===== src/rtl/tick_sched_pkg.sv =====
// Shared types and constants for the tick scheduler: channel state encoding,
// the default prescaler divisor for a 100 Hz tick at 50 MHz, and default counter width.
package tick_sched_pkg;

    typedef enum logic [1:0] {
        CH_IDLE    = 2'd0,
        CH_ARMED   = 2'd1,
        CH_PENDING = 2'd2
    } ch_state_e;

    localparam int DIV_100HZ     = 500000;
    localparam int DEFAULT_CNT_W = 16;

endpackage


===== src/rtl/tick_scheduler_rr_arbiter.sv =====
// Round-robin arbiter: grants the lowest-index request at or after the rotating pointer,
// and moves the pointer to one past the granted index.
module rr_arbiter #(
    parameter int NCH = 4
) (
    input  logic                   CLK,
    input  logic                   reset,
    input  logic [NCH-1:0]         req,
    input  logic                   en,
    output logic [NCH-1:0]         grant,
    output logic [$clog2(NCH)-1:0] grant_idx,
    output logic                   grant_valid
);

    localparam int IW = $clog2(NCH);

    logic [IW-1:0]  ptr_reg;
    logic [IW-1:0]  ptr_next;
    logic [NCH-1:0] rot;
    logic [IW-1:0]  off;
    logic [IW:0]    sum;
    logic           found;

    // Rotate requests so bit 0 corresponds to the pointer position.
    assign rot = NCH'({req, req} >> ptr_reg);

    always_comb begin
        found = 1'b0;
        off   = '0;
        for (int k = NCH - 1; k >= 0; k--) begin
            if (rot[k]) begin
                found = 1'b1;
                off   = IW'(k);
            end
        end
        sum = {1'b0, ptr_reg} + {1'b0, off};
        if (sum >= (IW + 1)'(NCH)) begin
            sum = sum - (IW + 1)'(NCH);
        end
        grant_idx   = sum[IW-1:0];
        grant_valid = en & found;
        grant       = grant_valid ? (NCH'(1) << grant_idx) : '0;
        ptr_next    = (grant_idx == IW'(NCH - 1)) ? '0 : grant_idx + 1'b1;
    end

    always_ff @(posedge CLK or negedge reset) begin
        if (!reset) begin
            ptr_reg <= '0;
        end else if (grant_valid) begin
            ptr_reg <= ptr_next;
        end
    end

endmodule


===== src/rtl/tick_scheduler.sv =====
// Multi-channel countdown scheduler with a tick prescaler and a round-robin event port.
// Define TICK_SCHED_AUTORELOAD_EN for periodic channels with sticky overrun flags.
module tick_scheduler
    import tick_sched_pkg::*;
#(
    parameter int NCH   = 4,
    parameter int CNT_W = DEFAULT_CNT_W,
    parameter int DIV   = DIV_100HZ
) (
    input  logic                   CLK,
    input  logic                   reset,
    output logic                   tick_o,
    input  logic                   ld_valid,
    input  logic [$clog2(NCH)-1:0] ld_ch,
    input  logic [CNT_W-1:0]       ld_count,
    output logic                   evt_valid,
    output logic [$clog2(NCH)-1:0] evt_ch,
    input  logic                   evt_ready,
    output logic [NCH-1:0]         armed_o,
    output logic [NCH-1:0]         overrun_o
);

    localparam int IW = $clog2(NCH);
    localparam int PW = (DIV > 1) ? $clog2(DIV) : 1;

    logic [PW-1:0]  presc_reg;
    logic [NCH-1:0] pend;
    logic [NCH-1:0] ld_hit;
    logic [NCH-1:0] grant;
    logic [IW-1:0]  grant_idx;
    logic           grant_valid;
    logic           grant_en;
    logic           evt_valid_reg;
    logic [IW-1:0]  evt_ch_reg;

    assign tick_o = (presc_reg == PW'(DIV - 1));

    always_ff @(posedge CLK or negedge reset) begin
        if (!reset) begin
            presc_reg <= '0;
        end else if (tick_o) begin
            presc_reg <= '0;
        end else begin
            presc_reg <= presc_reg + 1'b1;
        end
    end

    genvar gi;
    for (gi = 0; gi < NCH; gi++) begin : g_ch
        ch_state_e        state_reg;
        logic [CNT_W-1:0] count_reg;

        assign ld_hit[gi]  = ld_valid && (ld_ch == IW'(gi));
        assign pend[gi]    = (state_reg == CH_PENDING);
        assign armed_o[gi] = (state_reg != CH_IDLE);

`ifdef TICK_SCHED_AUTORELOAD_EN
        logic [CNT_W-1:0] reload_reg;
        logic             overrun_reg;

        assign overrun_o[gi] = overrun_reg;

        always_ff @(posedge CLK or negedge reset) begin
            if (!reset) begin
                state_reg   <= CH_IDLE;
                count_reg   <= '0;
                reload_reg  <= '0;
                overrun_reg <= 1'b0;
            end else if (ld_hit[gi]) begin
                state_reg   <= (ld_count == '0) ? CH_IDLE : CH_ARMED;
                count_reg   <= ld_count;
                reload_reg  <= ld_count;
                overrun_reg <= 1'b0;
            end else if (state_reg != CH_IDLE && tick_o && count_reg == CNT_W'(1)) begin
                // Expiry wins over a coincident grant: the new event stays queued.
                count_reg <= reload_reg;
                state_reg <= CH_PENDING;
                if (state_reg == CH_PENDING && !grant[gi]) begin
                    overrun_reg <= 1'b1;
                end
            end else begin
                if (state_reg != CH_IDLE && tick_o) begin
                    count_reg <= count_reg - 1'b1;
                end
                if (grant[gi]) begin
                    state_reg <= CH_ARMED;
                end
            end
        end
`else
        assign overrun_o[gi] = 1'b0;

        always_ff @(posedge CLK or negedge reset) begin
            if (!reset) begin
                state_reg <= CH_IDLE;
                count_reg <= '0;
            end else if (ld_hit[gi]) begin
                state_reg <= (ld_count == '0) ? CH_IDLE : CH_ARMED;
                count_reg <= ld_count;
            end else if (grant[gi]) begin
                state_reg <= CH_IDLE;
            end else if (state_reg == CH_ARMED && tick_o) begin
                count_reg <= count_reg - 1'b1;
                if (count_reg == CNT_W'(1)) begin
                    state_reg <= CH_PENDING;
                end
            end
        end
`endif
    end

    // A channel being reloaded this cycle is withheld from the arbiter so the load wins.
    assign grant_en = !evt_valid_reg || evt_ready;

    rr_arbiter #(.NCH(NCH)) u_arb (
        .CLK         (CLK),
        .reset       (reset),
        .req         (pend & ~ld_hit),
        .en          (grant_en),
        .grant       (grant),
        .grant_idx   (grant_idx),
        .grant_valid (grant_valid)
    );

    always_ff @(posedge CLK or negedge reset) begin
        if (!reset) begin
            evt_valid_reg <= 1'b0;
            evt_ch_reg    <= '0;
        end else if (grant_en) begin
            evt_valid_reg <= grant_valid;
            if (grant_valid) begin
                evt_ch_reg <= grant_idx;
            end
        end
    end

    assign evt_valid = evt_valid_reg;
    assign evt_ch    = evt_ch_reg;

endmodule


===== config.mk =====
export PLATFORM = asap7
export DESIGN_NAME = tick_scheduler
export DESIGN_NICKNAME = d
export VERILOG_FILES = /design/src/rtl/tick_sched_pkg.sv /design/src/rtl/tick_scheduler_rr_arbiter.sv /design/src/rtl/tick_scheduler.sv
export SDC_FILE = /design/constraint.sdc
export NUM_CORES = 1
export LEC_CHECK = 0
export ABC_CLOCK_PERIOD_IN_PS = 465
export BUFFER_PORTS_ARGS = -buffer_cell BUFx2_ASAP7_75t_R
export CAP_MARGIN = 20
export CORE_ASPECT_RATIO = 1.2
export CORE_UTILIZATION = 40
export CORNER = TC
export DETAILED_ROUTE_END_ITERATION = 8
export HOLD_SLACK_MARGIN = 6.0
export PLACE_DENSITY_LB_ADDON = 0.05
export SLEW_MARGIN = 0
export SYNTH_ARGS = -nofsm -noshare
export SYNTH_HDL_FRONTEND = slang
export SYNTH_SLANG_ARGS = --single-unit
export TNS_END_PERCENT = 5

===== constraint.sdc =====
# times in ps, capacitances in fF
create_clock -name CLK -period 465 [get_ports CLK]
set_input_delay 23.25 -clock CLK [delete_from_list [all_inputs] [get_ports CLK]]
set_output_delay 23.25 -clock CLK [all_outputs]
set_load 5 [all_outputs]

===== asap7_excerpts/config.mk =====
# From asap7/config.mk (excerpt)
# A value set with ?= is a default, which the design's own settings replace.
export DONT_USE_CELLS          = *x1p*_ASAP7* *xp*_ASAP7*
export DONT_USE_CELLS          += SDF* ICG*
export PLACE_DENSITY ?= 0.60
export MIN_ROUTING_LAYER       ?= M2
export MIN_CLK_ROUTING_LAYER   ?= M4
export MAX_ROUTING_LAYER       ?= M7

===== asap7_excerpts/tech.lef =====
# From asap7/lef/asap7_tech_1x_201209.lef (excerpt)
LAYER M2
  TYPE ROUTING ;
  DIRECTION HORIZONTAL ;
  WIDTH 0.018 ;
  PITCH 0.045 0.036 ;
END M2
LAYER M3
  TYPE ROUTING ;
  DIRECTION VERTICAL ;
  PITCH 0.036 ;
  WIDTH 0.018 ;
END M3
LAYER M4
  TYPE ROUTING ;
  DIRECTION HORIZONTAL ;
  PITCH 0.048 ;
  WIDTH 0.024 ;
END M4
LAYER M5
  TYPE ROUTING ;
  DIRECTION VERTICAL ;
  PITCH 0.048 ;
  WIDTH 0.024 ;
END M5
LAYER M6
  TYPE ROUTING ;
  DIRECTION HORIZONTAL ;
  PITCH 0.064 ;
  WIDTH 0.032 ;
END M6
LAYER M7
  TYPE ROUTING ;
  DIRECTION VERTICAL ;
  PITCH 0.064 ;
  WIDTH 0.032 ;
  TYPE ROUTING ;
  DIRECTION VERTICAL ;
END M7
# From asap7/lef/asap7sc7p5t_28_R_1x_220121a.lef (excerpt)
SITE asap7sc7p5t
  CLASS CORE ;
  SIZE 0.054 BY 0.270 ;
END asap7sc7p5t

===== asap7_excerpts/setRC.tcl =====
# From asap7/setRC.tcl (excerpt)
# kohm/um and fF/um, for estimates until the routed wires are extracted.
set_layer_rc -layer M2 -resistance 4.62311E-02 -capacitance 1.84542E-01
set_layer_rc -layer M3 -resistance 3.63251E-02 -capacitance 1.53955E-01
set_layer_rc -layer M4 -resistance 2.03083E-02 -capacitance 1.89434E-01
set_layer_rc -layer M5 -resistance 1.93005E-02 -capacitance 1.71593E-01
set_layer_rc -layer M6 -resistance 1.18619E-02 -capacitance 1.76146E-01
set_layer_rc -layer M7 -resistance 1.25311E-02 -capacitance 1.47030E-01
set_wire_rc -signal -resistance 3.23151E-02 -capacitance 1.73323E-01
set_wire_rc -clock -resistance 5.13971E-02 -capacitance 1.44549E-01

===== asap7_excerpts/cells.lib =====
/* An excerpt, not the whole library; the values are those that the flow read. It holds, for a
   selection of cell families, the type with the most instances after synthesis (run 1). It also
   covers part of the worst setup path after layout (run 1). Some of that path's arcs have their
   delay table, with only the index points near the path's slews and loads. Where several tables fit
   an arc's edges, the slowest sets its delay; tables that set no delay on this path are left out.
   The other tables are samples, cut to their first index points. Units and nominal conditions, the
   same in each file, are given once. Other cells, attributes and tables are omitted. */
/* asap7/lib/NLDM/asap7sc7p5t_AO_RVT_TT_nldm_211120.lib.gz */
library (asap7sc7p5t_AO_RVT_TT_nldm_211120) {
  delay_model : table_lookup;
  capacitive_load_unit (1,ff);
  leakage_power_unit : "1pW";
  time_unit : "1ps";
  voltage_unit : "1V";
  input_threshold_pct_fall : 50;
  input_threshold_pct_rise : 50;
  nom_temperature : 25;
  nom_voltage : 0.7;
  output_threshold_pct_fall : 50;
  output_threshold_pct_rise : 50;
  slew_lower_threshold_pct_fall : 10;
  slew_lower_threshold_pct_rise : 10;
  slew_upper_threshold_pct_fall : 90;
  slew_upper_threshold_pct_rise : 90;
  operating_conditions (PVT_0P7V_25C) {
    process : 1;
    temperature : 25;
    voltage : 0.7;
  }
  lu_table_template (delay_template_7x7_x1) {
    variable_1 : input_net_transition;
    variable_2 : total_output_net_capacitance;
  }
  cell (AO21x1_ASAP7_75t_R) {
    area : 0.08748;
    leakage_power () {
      value : 121.333;
    }
    pin (Y) {
      direction : output;
      function : "(A1 * A2) + (B)";
      max_capacitance : 46.08;
      timing () {
        related_pin : "A2";
        timing_sense : positive_unate;
        timing_type : combinational;
        cell_fall (delay_template_7x7_x1) {
          index_1 ("5, 10, 20");
          index_2 ("0.72, 1.44, 2.88");
          values ( \
            "18.8993, 21.9158, 27.1458", \
            "20.3209, 23.341, 28.467", \
            "23.3386, 26.3504, 31.5679" \
          );
        }
      }
    }
    pin (A1) {
      direction : input;
      capacitance : 0.556025;
    }
    pin (A2) {
      direction : input;
      capacitance : 0.57002;
    }
    pin (B) {
      direction : input;
      capacitance : 0.570737;
    }
  }
}
/* asap7/lib/NLDM/asap7sc7p5t_INVBUF_RVT_TT_nldm_220122.lib.gz */
library (asap7sc7p5t_INVBUF_RVT_TT_nldm_211120) {
  lu_table_template (delay_template_7x7_x1) {
    variable_1 : input_net_transition;
    variable_2 : total_output_net_capacitance;
  }
  cell (INVx2_ASAP7_75t_R) {
    area : 0.05832;
    pin (Y) {
      direction : output;
      function : "!A";
      max_capacitance : 92.16;
      timing () {
        related_pin : "A";
        timing_sense : negative_unate;
        timing_type : combinational;
        cell_rise (delay_template_7x7_x1) {
          index_1 ("40, 80");
          index_2 ("2.88, 5.76");
          values ( \
            "20.0835, 27.8112", \
            "27.2426, 38.1003" \
          );
        }
      }
    }
    pin (A) {
      direction : input;
      capacitance : 1.19281;
    }
  }
}
/* asap7/lib/NLDM/asap7sc7p5t_SEQ_RVT_TT_nldm_220123.lib */
library (asap7sc7p5t_SEQ_RVT_TT_nldm_220123) {
  power_lut_template (passive_power_template_7x1) {
    variable_1 : input_transition_time;
  }
  cell (DFFASRHQNx1_ASAP7_75t_R) {
    area : 0.37908;
    leakage_power () {
      value : 288.555;
    }
    pin (QN) {
      direction : output;
      function : "IQN";
      max_capacitance : 46.08;
    }
    pin (CLK) {
      direction : input;
      capacitance : 0.462899;
      internal_power () {
        when : "(!D * !RESETN * !SETN * !QN)";
        rise_power (passive_power_template_7x1) {
          index_1 ("5, 10, 20");
          values ( \
            "0.267014, 0.264108, 0.259228" \
          );
        }
      }
    }
    pin (D) {
      direction : input;
      capacitance : 0.561679;
    }
    pin (RESETN) {
      direction : input;
      capacitance : 0.73979;
    }
    pin (SETN) {
      direction : input;
      capacitance : 1.07945;
    }
    ff (IQN,IQNN) {
      clear : "!SETN";
      clocked_on : "CLK";
      next_state : "!D";
      preset : "!RESETN";
    }
  }
}
/* asap7/lib/NLDM/asap7sc7p5t_SIMPLE_RVT_TT_nldm_211120.lib.gz */
library (asap7sc7p5t_SIMPLE_RVT_TT_nldm_211120) {
  lu_table_template (delay_template_7x7_x1) {
    variable_1 : input_net_transition;
    variable_2 : total_output_net_capacitance;
  }
  cell (AND2x2_ASAP7_75t_R) {
    area : 0.08748;
    leakage_power () {
      value : 149.786;
    }
    pin (Y) {
      direction : output;
      function : "(A * B)";
      max_capacitance : 92.16;
    }
    pin (A) {
      direction : input;
      capacitance : 0.483326;
    }
    pin (B) {
      direction : input;
      capacitance : 0.526322;
    }
  }
  cell (AND5x1_ASAP7_75t_R) {
    area : 0.11664;
    pin (Y) {
      direction : output;
      function : "(A * B * C * D * E)";
      max_capacitance : 368.64;
      timing () {
        related_pin : "E";
        timing_sense : positive_unate;
        timing_type : combinational;
        cell_rise (delay_template_7x7_x1) {
          index_1 ("20, 40, 80, 160");
          index_2 ("5.76, 11.52");
          values ( \
            "63.2084, 86.7433", \
            "65.7611, 89.3145", \
            "69.8445, 93.4479", \
            "75.2529, 99.0913" \
          );
        }
      }
    }
    pin (A) {
      direction : input;
      capacitance : 0.515454;
    }
    pin (B) {
      direction : input;
      capacitance : 0.467662;
    }
    pin (C) {
      direction : input;
      capacitance : 0.466734;
    }
    pin (D) {
      direction : input;
      capacitance : 0.468173;
    }
    pin (E) {
      direction : input;
      capacitance : 0.505024;
    }
  }
  cell (XNOR2x2_ASAP7_75t_R) {
    area : 0.16038;
    leakage_power () {
      value : 236.537;
    }
    pin (Y) {
      direction : output;
      function : "(A * B) + (!A * !B)";
      max_capacitance : 92.16;
      timing () {
        related_pin : "B";
        timing_sense : negative_unate;
        timing_type : combinational;
        when : "!A";
        cell_fall (delay_template_7x7_x1) {
          index_1 ("10, 20, 40");
          index_2 ("1.44, 2.88, 5.76");
          values ( \
            "35.6131, 39.2336, 45.1802", \
            "38.2382, 41.883, 47.8217", \
            "42.1618, 45.8018, 51.7357" \
          );
        }
      }
    }
    pin (A) {
      direction : input;
      capacitance : 0.972655;
    }
    pin (B) {
      direction : input;
      capacitance : 0.940348;
    }
  }
}

## Word-level counts from Yosys, hierarchy flattened

Cells that the tools add are included.

| cells by class | value |
|---|---|
| add/subtract/negate cells | 8 |
| $lt $le $gt $ge | 1 |
| equal/unequal tests | 21 |
| shift operators | 2 |
| mux-type cells | 41 |
| bitwise operators | 3 |
| reduce and logical (&&, ||, !) cells | 37 |

Operator list:

| cell | number |
|---|---|
| $mux W16 | 12 |
| $eq A16 B1 Y1 const B | 4 |
| $sub A16 B1 Y16 const B | 4 |
| $mux W2 | 22 |
| $reduce_bool A3 Y1 | 8 |
| $add A19 B1 Y19 const B | 1 |
| $eq A19 B19 Y1 const B | 1 |
| $mux W19 | 1 |
| $reduce_and A2 Y1 | 9 |
| $logic_not A16 Y1 | 1 |
| $reduce_bool A2 Y1 | 8 |
| $eq A2 B2 Y1 const B | 7 |
| $eq A2 B1 Y1 const B | 5 |
| $logic_and A1 B1 Y1 | 8 |
| $ne A2 B2 Y1 const B | 4 |
| $shr A8 B2 Y4 | 1 |
| $mux W1 | 5 |
| $and A4 B4 Y4 | 1 |
| $mux W4 | 1 |
| $not A4 Y4 | 1 |
| $shl A1 B2 Y4 const A | 1 |
| $add A2 B2 Y3 | 1 |
| $ge A3 B3 Y1 const B | 1 |
| $add A2 B1 Y2 const B | 1 |
| other kinds (5) | 5 |

| storage, ports and cells | value |
|---|---|
| bits in registers | 96 |
| input bits | 22 |
| output and inout bits | 12 |
| logic and storage cells | 125 |

## Longest topological paths before layout

Gate-level depths: netlist (run 1).

| depth | value |
|---|---|
| depth in word-level cells | 16 |
| mapped depth | 9 |

## Hierarchy

From an unflattened synthesis (run 1), not the netlist that was laid out.

| second synthesis, totals | value |
|---|---|
| cells, all modules | 613 |
| area total of the unflattened synthesis | 87.057 µm² |

By module, submodules not included:

| module | instances | cells each | area each (µm²) | sequential area each (µm²) |
|---|---|---|---|---|
| tick_scheduler | 1 | 565 | 81.838 | 35.634 |
| rr_arbiter | 1 | 48 | 5.220 | 0.758 |

## Least setup slack after synthesis (run 1)

No wires, ideal clock.

| path | value |
|---|---|
| path type | register to register |
| start | register presc_reg[0] |
| end | register g_ch[2].count_reg[10] |
| arrival | 410.2 ps |
| slack | 35.7 ps |
| cell stages (with the launch flop) | 10 |
| period minus slack after synthesis | 429.3 ps |
| cells stage by stage | DFFASRHQNx1 -> OR5x1 -> OR4x1 -> OR5x1 -> BUFx2 -> OR3x1 -> BUFx2 -> OR4x1 -> XOR2x2 -> AO21x1 |

| on the way | value |
|---|---|
| longest elaborated chain between the ends | 4 |

RTL lines:

| element | RTL line | source |
|---|---|---|
| start, declared | tick_scheduler.sv:26 | `logic [PW-1:0] presc_reg;` |
| start signal, assigned | tick_scheduler.sv:44 | `presc_reg <= presc_reg + 1'b1;` |
| $eq A19 B19 Y1 | tick_scheduler.sv:36 | `assign tick_o = (presc_reg == PW'(DIV - 1));` |
| $logic_and A1 B1 Y1 | tick_scheduler.sv:102 | `end else if (state_reg == CH_ARMED && tick_o) begin` |
| $reduce_bool A2 Y1 (no line) | n/a |  |
| $reduce_and A2 Y1 (no line) | n/a |  |
| end signal, assigned | tick_scheduler.sv:99 | `count_reg <= ld_count;` |
| end signal, assigned | tick_scheduler.sv:103 | `count_reg <= count_reg - 1'b1;` |
| end, declared | tick_scheduler.sv:51 | `logic [CNT_W-1:0] count_reg;` |

No other way between the ends.
A chain may end at the register's enable or synchronous reset.

## Worst setup path in the final report (run 1)

| path | value |
|---|---|
| start | register presc_reg[4] |
| end | register g_ch[3].count_reg[10] |

| on the way | value |
|---|---|
| longest elaborated chain between the ends | 4 |

RTL lines:

| element | RTL line |
|---|---|
| $eq A19 B19 Y1 | tick_scheduler.sv:36 |
| $logic_and A1 B1 Y1 | tick_scheduler.sv:102 |
| $reduce_bool A2 Y1 (no line) | n/a |
| $reduce_and A2 Y1 (no line) | n/a |
| end signal, assigned | tick_scheduler.sv:99 |
| end signal, assigned | tick_scheduler.sv:103 |
| end, declared | tick_scheduler.sv:51 |

No other way between the ends.

## The excerpt's cells in the synthesized netlist (run 1)

Instances and area:

| cell type | number | total area (µm²) |
|---|---|---|
| DFFASRHQNx1 | 96 | 36.392 |
| AND2x2 | 88 | 7.698 |
| AO21x1 | 74 | 6.474 |
| XNOR2x2 | 59 | 9.462 |
| AND5x1 | 13 | 1.516 |
| INVx2 | 1 | 0.058 |
| other types (25) | 239 | 22.453 |
| total | 570 | 84.054 |

## Slew, load and delay along the final worst setup path (run 1)

Loads are pin plus wire capacitance. Wire resistance can move a delay away from a plain table lookup.

| launch | value |
|---|---|
| path type | register to register |
| launch clock arrival | 65.7 ps |

Arcs:

| cell type | arc | edge in and out | input wire delay (ps) | input transition (ps) | load capacitance (fF) | cell delay (ps) |
|---|---|---|---|---|---|---|
| DFFASRHQNx1 | CLK->QN | rise->fall | 0.0 | 27.9 | 2.62 | 72.8 |
| OR5x1 | C->Y | fall->fall | 0.2 | 36.7 | 4.10 | 66.0 |
| OR4x1 | A->Y | fall->fall | 0.6 | 41.7 | 0.68 | 40.7 |
| OR5x1 | C->Y | fall->fall | 0.1 | 13.8 | 4.54 | 63.3 |
| INVx2 | A->Y | fall->rise | 0.5 | 45.0 | 3.75 | 23.3 |
| AND5x2 | E->Y | rise->rise | 0.3 | 28.0 | 9.89 | 62.4 |
| AND5x1 | E->Y | rise->rise | 2.2 | 56.9 | 1.02 | 48.1 |
| XNOR2x2 | B->Y | rise->fall | 0.1 | 19.7 | 0.67 | 36.2 |
| AO21x1 | A2->Y | fall->fall | 0.0 | 9.5 | 0.65 | 19.9 |

| end of the path | value |
|---|---|
| arrival | 502.3 ps |
| data required time | 527.5 ps |
| slack | 25.2 ps |

==> run summary, run 1 <==
Worst Path Buf+Inv: 1
Most common cell in the netlist: DFFASRHQNx1
Max-Slew Margin vs Limit: 30.48%
Synth area leader: DFFASRHQNx1
Drc violations: 0
Hpwl dp: 1252 µm
Synth top area cells: DFFASRHQNx1 43%, XNOR2x2 11%, AND2x2 9.2%, AO21x1 7.7%, AND3x1 3.5%
Placer congestion estimate: 0.5461
Worst-path cell chain: OR5x1 -> OR4x1 -> OR5x1 -> INVx2 -> AND5x2 -> AND5x1 -> XNOR2x2 -> AO21x1
Sw frac: 34.94%
Horiz. Die Dim: 15.23 µm
Core Area: 206.3 µm²
Final Hold Vio Count: 0
Post-route clock skew: 5.405 ps
CTS tree: done
M4 routed WL: 119 µm
Number of library cell types mapped by synthesis: 31
HP Class: in -> async
FF+latch count, synth: 96
Post-Layout Cell Count: 837
Status: finished, final reports clean
Crit path max-delay family: simple AND/OR/NAND/NOR gates
Slowest stage delay, CP: 73 ps
DRT Pass-1 Iters: 4
Initial DRC count: 163
PortBufs: 29
P_int: 376.8 µW
M2 WL: 735 µm
Sequential area share after synthesis: 43.30%
Die height: 17.88 µm
Max Cap Viol: 0
Row Count: 58
Fmax: 2.274 GHz
Worst Path Arrival: 502 ps
Top Metal Used: M5
Number of global-route vias before repair: 5330
Leakage power: 68.97 nW
Placed insts: 799
DR vias/cell: 6.967
Largest register FFs: 64
DR WL M3: 909 µm
Post-Route Setup TNS: 0 ps
Fin crit period: 439.8 ps
Resize count post-CTS: 0
Clk pwr share: 26.0%
Worst-path fanout max: 14
GRT overflow: 0
Clock Latency Late Sink: 67 ps
GRT Overall Usage: 8.218%
WL per Instance: 2.147 µm
Seq pwr share: 45.8%
Max VDD drop: 1.609 mV
Post-layout util: 46.74%
CP Data Required Time: 527 ps
Synth Flop Type: DFFASRHQNx1
Final #Nets: 738
Cell area power density: 6005 nW/µm²
Initial Utilization: 40.74%
Slew Viols, Final: 0
Share of cells above drive strength 1: 36.06%
CP endpoint kind: flop
IO Count: 34
CP max stage cell: DFFASRHQNx1
Asr flop ratio synth: 100.0%
Post-CTS Hold Buffers: 21
Most used cell, CP: OR5x1
Largest net degree at the start of global routing: 69
Total CTS buffers: 9
Leading cell types by count after synthesis: 96 x DFFASRHQNx1, 88 x AND2x2, 74 x AO21x1
Syn avg cell area: 0.1475 µm²
Die Footprint: 272.3 µm²
Post-Syn Instances: 570
Net Switching: 202.4 µW
Final period util: 94.59%
Vias: 5831
Post-synthesis cell area: 84.05 µm²
Startpoint Class: flop
Max clock buf depth: 2
Area Overhead vs Synth: 14.74%
Clock root cell: BUFx4
YS warnings: 1
Global-route wire length before repair: 2832 µm
Diodes inserted: 0
Antenna-violating nets left: 0
CTS clock-pin slew for the worst setup and hold paths: 31 ps
# clock sinks: 96
Unrepaired setup endpoints after global routing: no
Setup violation total in the final timing report: 0
Setup repair bufs after CTS: 0
Combinational share of power: 28.2%
Share of the synthesized area in the top cell type: 43.30%
Htree depth: 3
Routed wire length: 1797 µm
Worst-margin pin slew: 222.5 ps
Hold_ws: 4.285 ps
Setup CP Type: reg -> reg
-- logic make-up after synthesis --
family	count (synthesis)	share of synthesized area, %
AND/OR/NAND/NOR	235	26.37
AO/OA/AOI/OAI	108	12.66
flip-flops	96	43.30
XOR/XNOR	72	13.74
buffers and inverters	57	3.833
other	2	0.1041
-- per-stage QoR --
stage | cell area, µm² | setup slack [ps] | total power, mW
2_1_floorplan | 88.34 | 35.70 | 0.4001
3_3_place_gp | 93.02 | 33.03 | 0.4296
3_5_place_dp | 93.02 | 27.25 | 0.4313
4_1_cts | 96.37 | 24.50 | 0.5819
5_1_grt | 96.45 | 14.60 | 0.5995
6_report | 96.45 | 25.17 | 0.5792
-- power by group through the flow --
stage	clock (mW)	sequential [mW]	combinational [mW]
detailed placement	0	0.271	0.160
CTS	0.153	0.265	0.164
finish	0.150	0.265	0.163
global placement	0	0.271	0.159
global route	0.160	0.268	0.171
floorplan	0	0.263	0.137
-- worst paths after layout --
check	startpoint	slack, ps	cells after the start	end
min reg2reg	evt_ch[0]$_DFFE_PN0P_	56	1	evt_ch[0]$_DFFE_PN0P_
max reg2reg	presc_reg[4]$_DFF_PN0_	25	8	g_ch[3].count_reg[10]$_DFFE_PN0P_
min	reset	4	2	g_ch[2].count_reg[8]$_DFFE_PN0P_
max	presc_reg[4]$_DFF_PN0_	25	8	g_ch[3].count_reg[10]$_DFFE_PN0P_
max in group asynchronous	reset	342	3	g_ch[0].count_reg[11]$_DFFE_PN0P_
min in group CLK	evt_ready	9	4	u_arb.ptr_reg[1]$_DFFE_PN0P_
-- layout make-up --
class / instances / area, µm²
repair buffers: 61 / 4.666
well taps: 116 / 3.383
inverters: 33 / 1.458
flip-flops and latches: 96 / 36.39
clock buffers: 13 / 1.545
clock inverters: 3 / 0.2770
multi-input cells: 415 / 44.35
fillers: 1098 / 109.9
tie cells: 100 / 4.374
-- cell usage in the layout (no fill, tap or decap), types with 4 or more instances in the layout --
cell type     n
INVx1        32
DFFASRHQNx1  96
OA211x2       9
XOR2x2       13
TIELOx1       4
OAI21x1       8
AND3x1       34
OR4x1        11
BUFx4         9
OR3x1        21
AND2x2       88
OA21x2        6
AND5x1       13
NAND2x1      21
BUFx3        10
OR5x1         4
AOI21x1       5
OR2x2         5
AO21x1       74
XNOR2x2      59
AND4x1       21
BUFx2        51
TIEHIx1      96
NOR2x1       10
-- routing by layer --
| metal | up-vias | track usage, % |
|---|---|---|
| M6 | 0 | 0 |
| M1 | 2152 | - |
| M2 | 3391 | 19.38 |
| M7 | - | 0 |
| M5 | 0 | 1.817 |
| M3 | 261 | 17.07 |
| M4 | 27 | 1.788 |
No activity file was read; power rests on OpenSTA's default activity.
==> inputs of run 2 (changes only) <==
--- a/config.mk
+++ b/config.mk
@@ -9,7 +9,7 @@
 export BUFFER_PORTS_ARGS = -buffer_cell BUFx2_ASAP7_75t_R
 export CAP_MARGIN = 20
 export CORE_ASPECT_RATIO = 1.2
-export CORE_UTILIZATION = 40
+export CORE_UTILIZATION = 30
 export CORNER = TC
 export DETAILED_ROUTE_END_ITERATION = 8
 export HOLD_SLACK_MARGIN = 6.0
==> run 2 against run 1 <==
Effect of this change: core utilization decreased by 12 points; maximum frequency down 0.87%; combinational power is essentially flat; worst setup slack lost 3.9 ps; clock power is essentially flat; sequential cell count unchanged.
==> run summary, run 2 (synthesized netlist as in run 1, its figures left out) <==
Status: finished, final reports clean
Largest register FFs: 64 (unchanged)
Most frequent cells in the layout: 96 x DFFASRHQNx1, 96 x TIEHIx1, 88 x AND2x2, 74 x AO21x1, 59 x XNOR2x2
Startpoint Class: flop
Fillers: 1388 (+26%)
Hpwl dp: 1349 µm (+7.7%)
Fin crit period: 443.7 ps (+3.857 ps)
Worst-path fanout max: 14 (unchanged)
Placed insts: 816 (+2.1%)
PortBufs: 29 (unchanged)
Area Overhead vs Synth: 15.44%
Final period util: 95.42% (+0.83 points)
Global-route wire length before repair: 3002 µm (+6.0%)
Initial DRC count: 123 (-25%)
Placer congestion estimate: 0.5299 (-3.0%)
Setup violation total in the final timing report: 0 (unchanged)
Clk pwr share: 26.2% (+0.2 points)
# clock sinks: 96 (unchanged)
Die height: 20.34 µm (+14%)
CTS clock-pin slew for the worst setup and hold paths: 32 ps (about the same)
Htree depth: 3 (unchanged)
WL per Instance: 2.298 µm (+7.0%)
Unrepaired setup endpoints after global routing: no
Final #Nets: 739 (+0.14%)
DRT Pass-1 Iters: 4 (unchanged)
Die Footprint: 351.4 µm² (+29%)
Max VDD drop: 1.476 mV (-8.2%)
Worst Path Buf+Inv: 1 (unchanged)
Seq pwr share: 45.5% (-0.3 points)
Diodes inserted: 0 (unchanged)
Vias: 5847 (+0.27%)
Core Area: 275.5 µm² (+34%)
Clock root cell: BUFx4
Horiz. Die Dim: 17.28 µm (+13%)
Crit path max-delay family: simple AND/OR/NAND/NOR gates
CTS tree: done
Max Cap Viol: 0 (unchanged)
P_int: 376.9 µW (about the same)
Post-Route Setup TNS: 0 ps (unchanged)
Drc violations: 0 (unchanged)
CP Data Required Time: 530 ps (+3 ps)
Clock Latency Late Sink: 70 ps (+3 ps)
Net Switching: 205.6 µW (+1.6%)
DR vias/cell: 6.831 (-2.0%)
Worst-margin pin slew: 218.4 ps (-4.071 ps)
Slowest stage delay, CP: 77 ps (+4 ps)
Max-Slew Margin vs Limit: 31.75% (+1.3 points)
IO Count: 34 (unchanged)
Largest net degree at the start of global routing: 66 (-4.3%)
Initial Utilization: 30.51% (-10 points)
Most used cell, CP: OR5x1
Share of cells above drive strength 1: 36.15% (+0.089 points)
HP Class: in -> reg
Number of global-route vias before repair: 5446 (+2.2%)
GRT Overall Usage: 6.870% (-1.3 points)
Fmax: 2.254 GHz (-0.87%)
Post-route clock skew: 6.493 ps (+1.088 ps)
Setup CP Type: reg -> reg
Row Count: 67 (+16%)
Sw frac: 35.29% (+0.36 points)
CP max stage cell: DFFASRHQNx1
Worst Path Arrival: 509 ps (+6 ps)
CP endpoint kind: flop
Pwr Total: 582.6 µW (+0.59%)
Antenna-violating nets left: 0 (unchanged)
Total CTS buffers: 9 (unchanged)
Worst-path cell chain: OR5x1 -> OR4x1 -> OR5x1 -> INVx2 -> AND5x2 -> AND5x1 -> XNOR2x2 -> AO21x1
GRT overflow: 0 (unchanged)
Slew Viols, Final: 0 (unchanged)
Max clock buf depth: 2 (unchanged)
Final Hold Vio Count: 0 (unchanged)
Combinational share of power: 28.3% (about the same)
Post-Layout Cell Count: 856 (+2.3%)
Leakage power: 68.90 nW (-0.11%)
Cell area power density: 6005 nW/µm² (about the same)
Routed wire length: 1967 µm (+9.5%)
==> run 2: cell type report <==
| class | count | area, µm² | share of cell area, % |
|---|---|---|---|
| multi-input combinational | 415 | 44.35 | 45.71 |
| sequential | 96 | 36.39 | 37.51 |
| clock buffer | 13 | 1.545 | 1.593 |
| inverter | 33 | 1.458 | 1.503 |
| tie | 100 | 4.374 | 4.508 |
| clock inverter | 3 | 0.2770 | 0.2855 |
| tap | 134 | 3.907 | 4.027 |
| timing repair buffer | 62 | 4.724 | 4.869 |
==> run 2: power groups by stage <==
stage	clock network [mW]	registers, mW	logic (mW)
floorplan	0	0.263	0.137
global placement	0	0.271	0.161
detailed placement	0	0.271	0.162
CTS	0.156	0.265	0.166
global route	0.163	0.268	0.174
finish	0.153	0.265	0.165
==> run 2: path summary, 6_finish.rpt <==
check | startpoint | slack [ps] | cells after the start | end
worst min-delay path | ld_count[15] | 15 | 4 | g_ch[1].count_reg[15]$_DFFE_PN0P_
worst min register to register | evt_ch[0]$_DFFE_PN0P_ | 57 | 1 | evt_ch[0]$_DFFE_PN0P_
worst max register to register | presc_reg[2]$_DFF_PN0_ | 21 | 8 | g_ch[3].count_reg[10]$_DFFE_PN0P_
min in group asynchronous | reset | 18 | 3 | g_ch[2].count_reg[8]$_DFFE_PN0P_
worst max-delay path | presc_reg[2]$_DFF_PN0_ | 21 | 8 | g_ch[3].count_reg[10]$_DFFE_PN0P_
max in group asynchronous | reset | 317 | 4 | g_ch[0].state_reg[1]$_DFFE_PN0P_
==> run 2: worst min-delay path: stages <==
cell and delay [ps]:
BUFx2 15, BUFx2 24, AND2x2 23, AO21x1 17
==> run 2: per-stage QoR <==
step           hold WS [ps]  setup WS [ps]  util (%)  instance area (µm²)
2_1_floorplan         2.087          35.70         -                88.34
3_3_place_gp          55.71          34.08     33.93                93.46
3_5_place_dp          56.23          28.61     33.93                93.46
4_1_cts               6.622          22.37     35.20                96.96
5_1_grt               11.54          7.282     35.22                97.03
6_report              14.63          21.31     35.22                97.03
==> run 2: timing repair <==
item / in CTS / in global routing
endpoints found under the hold margin: 132 / 1
hold buffers: 23 / 1
setup buffers: 0 / 0
gates resized for setup: 0 / 0
==> run 2: routing by layer <==
metal / wire length [µm] / GRT usage (%)
M7: 0 / 0
M6: 0 / 0
M5: 34 / 1.565
M4: 95 / 1.436
M3: 1016 / 14.56
M2: 821 / 15.74
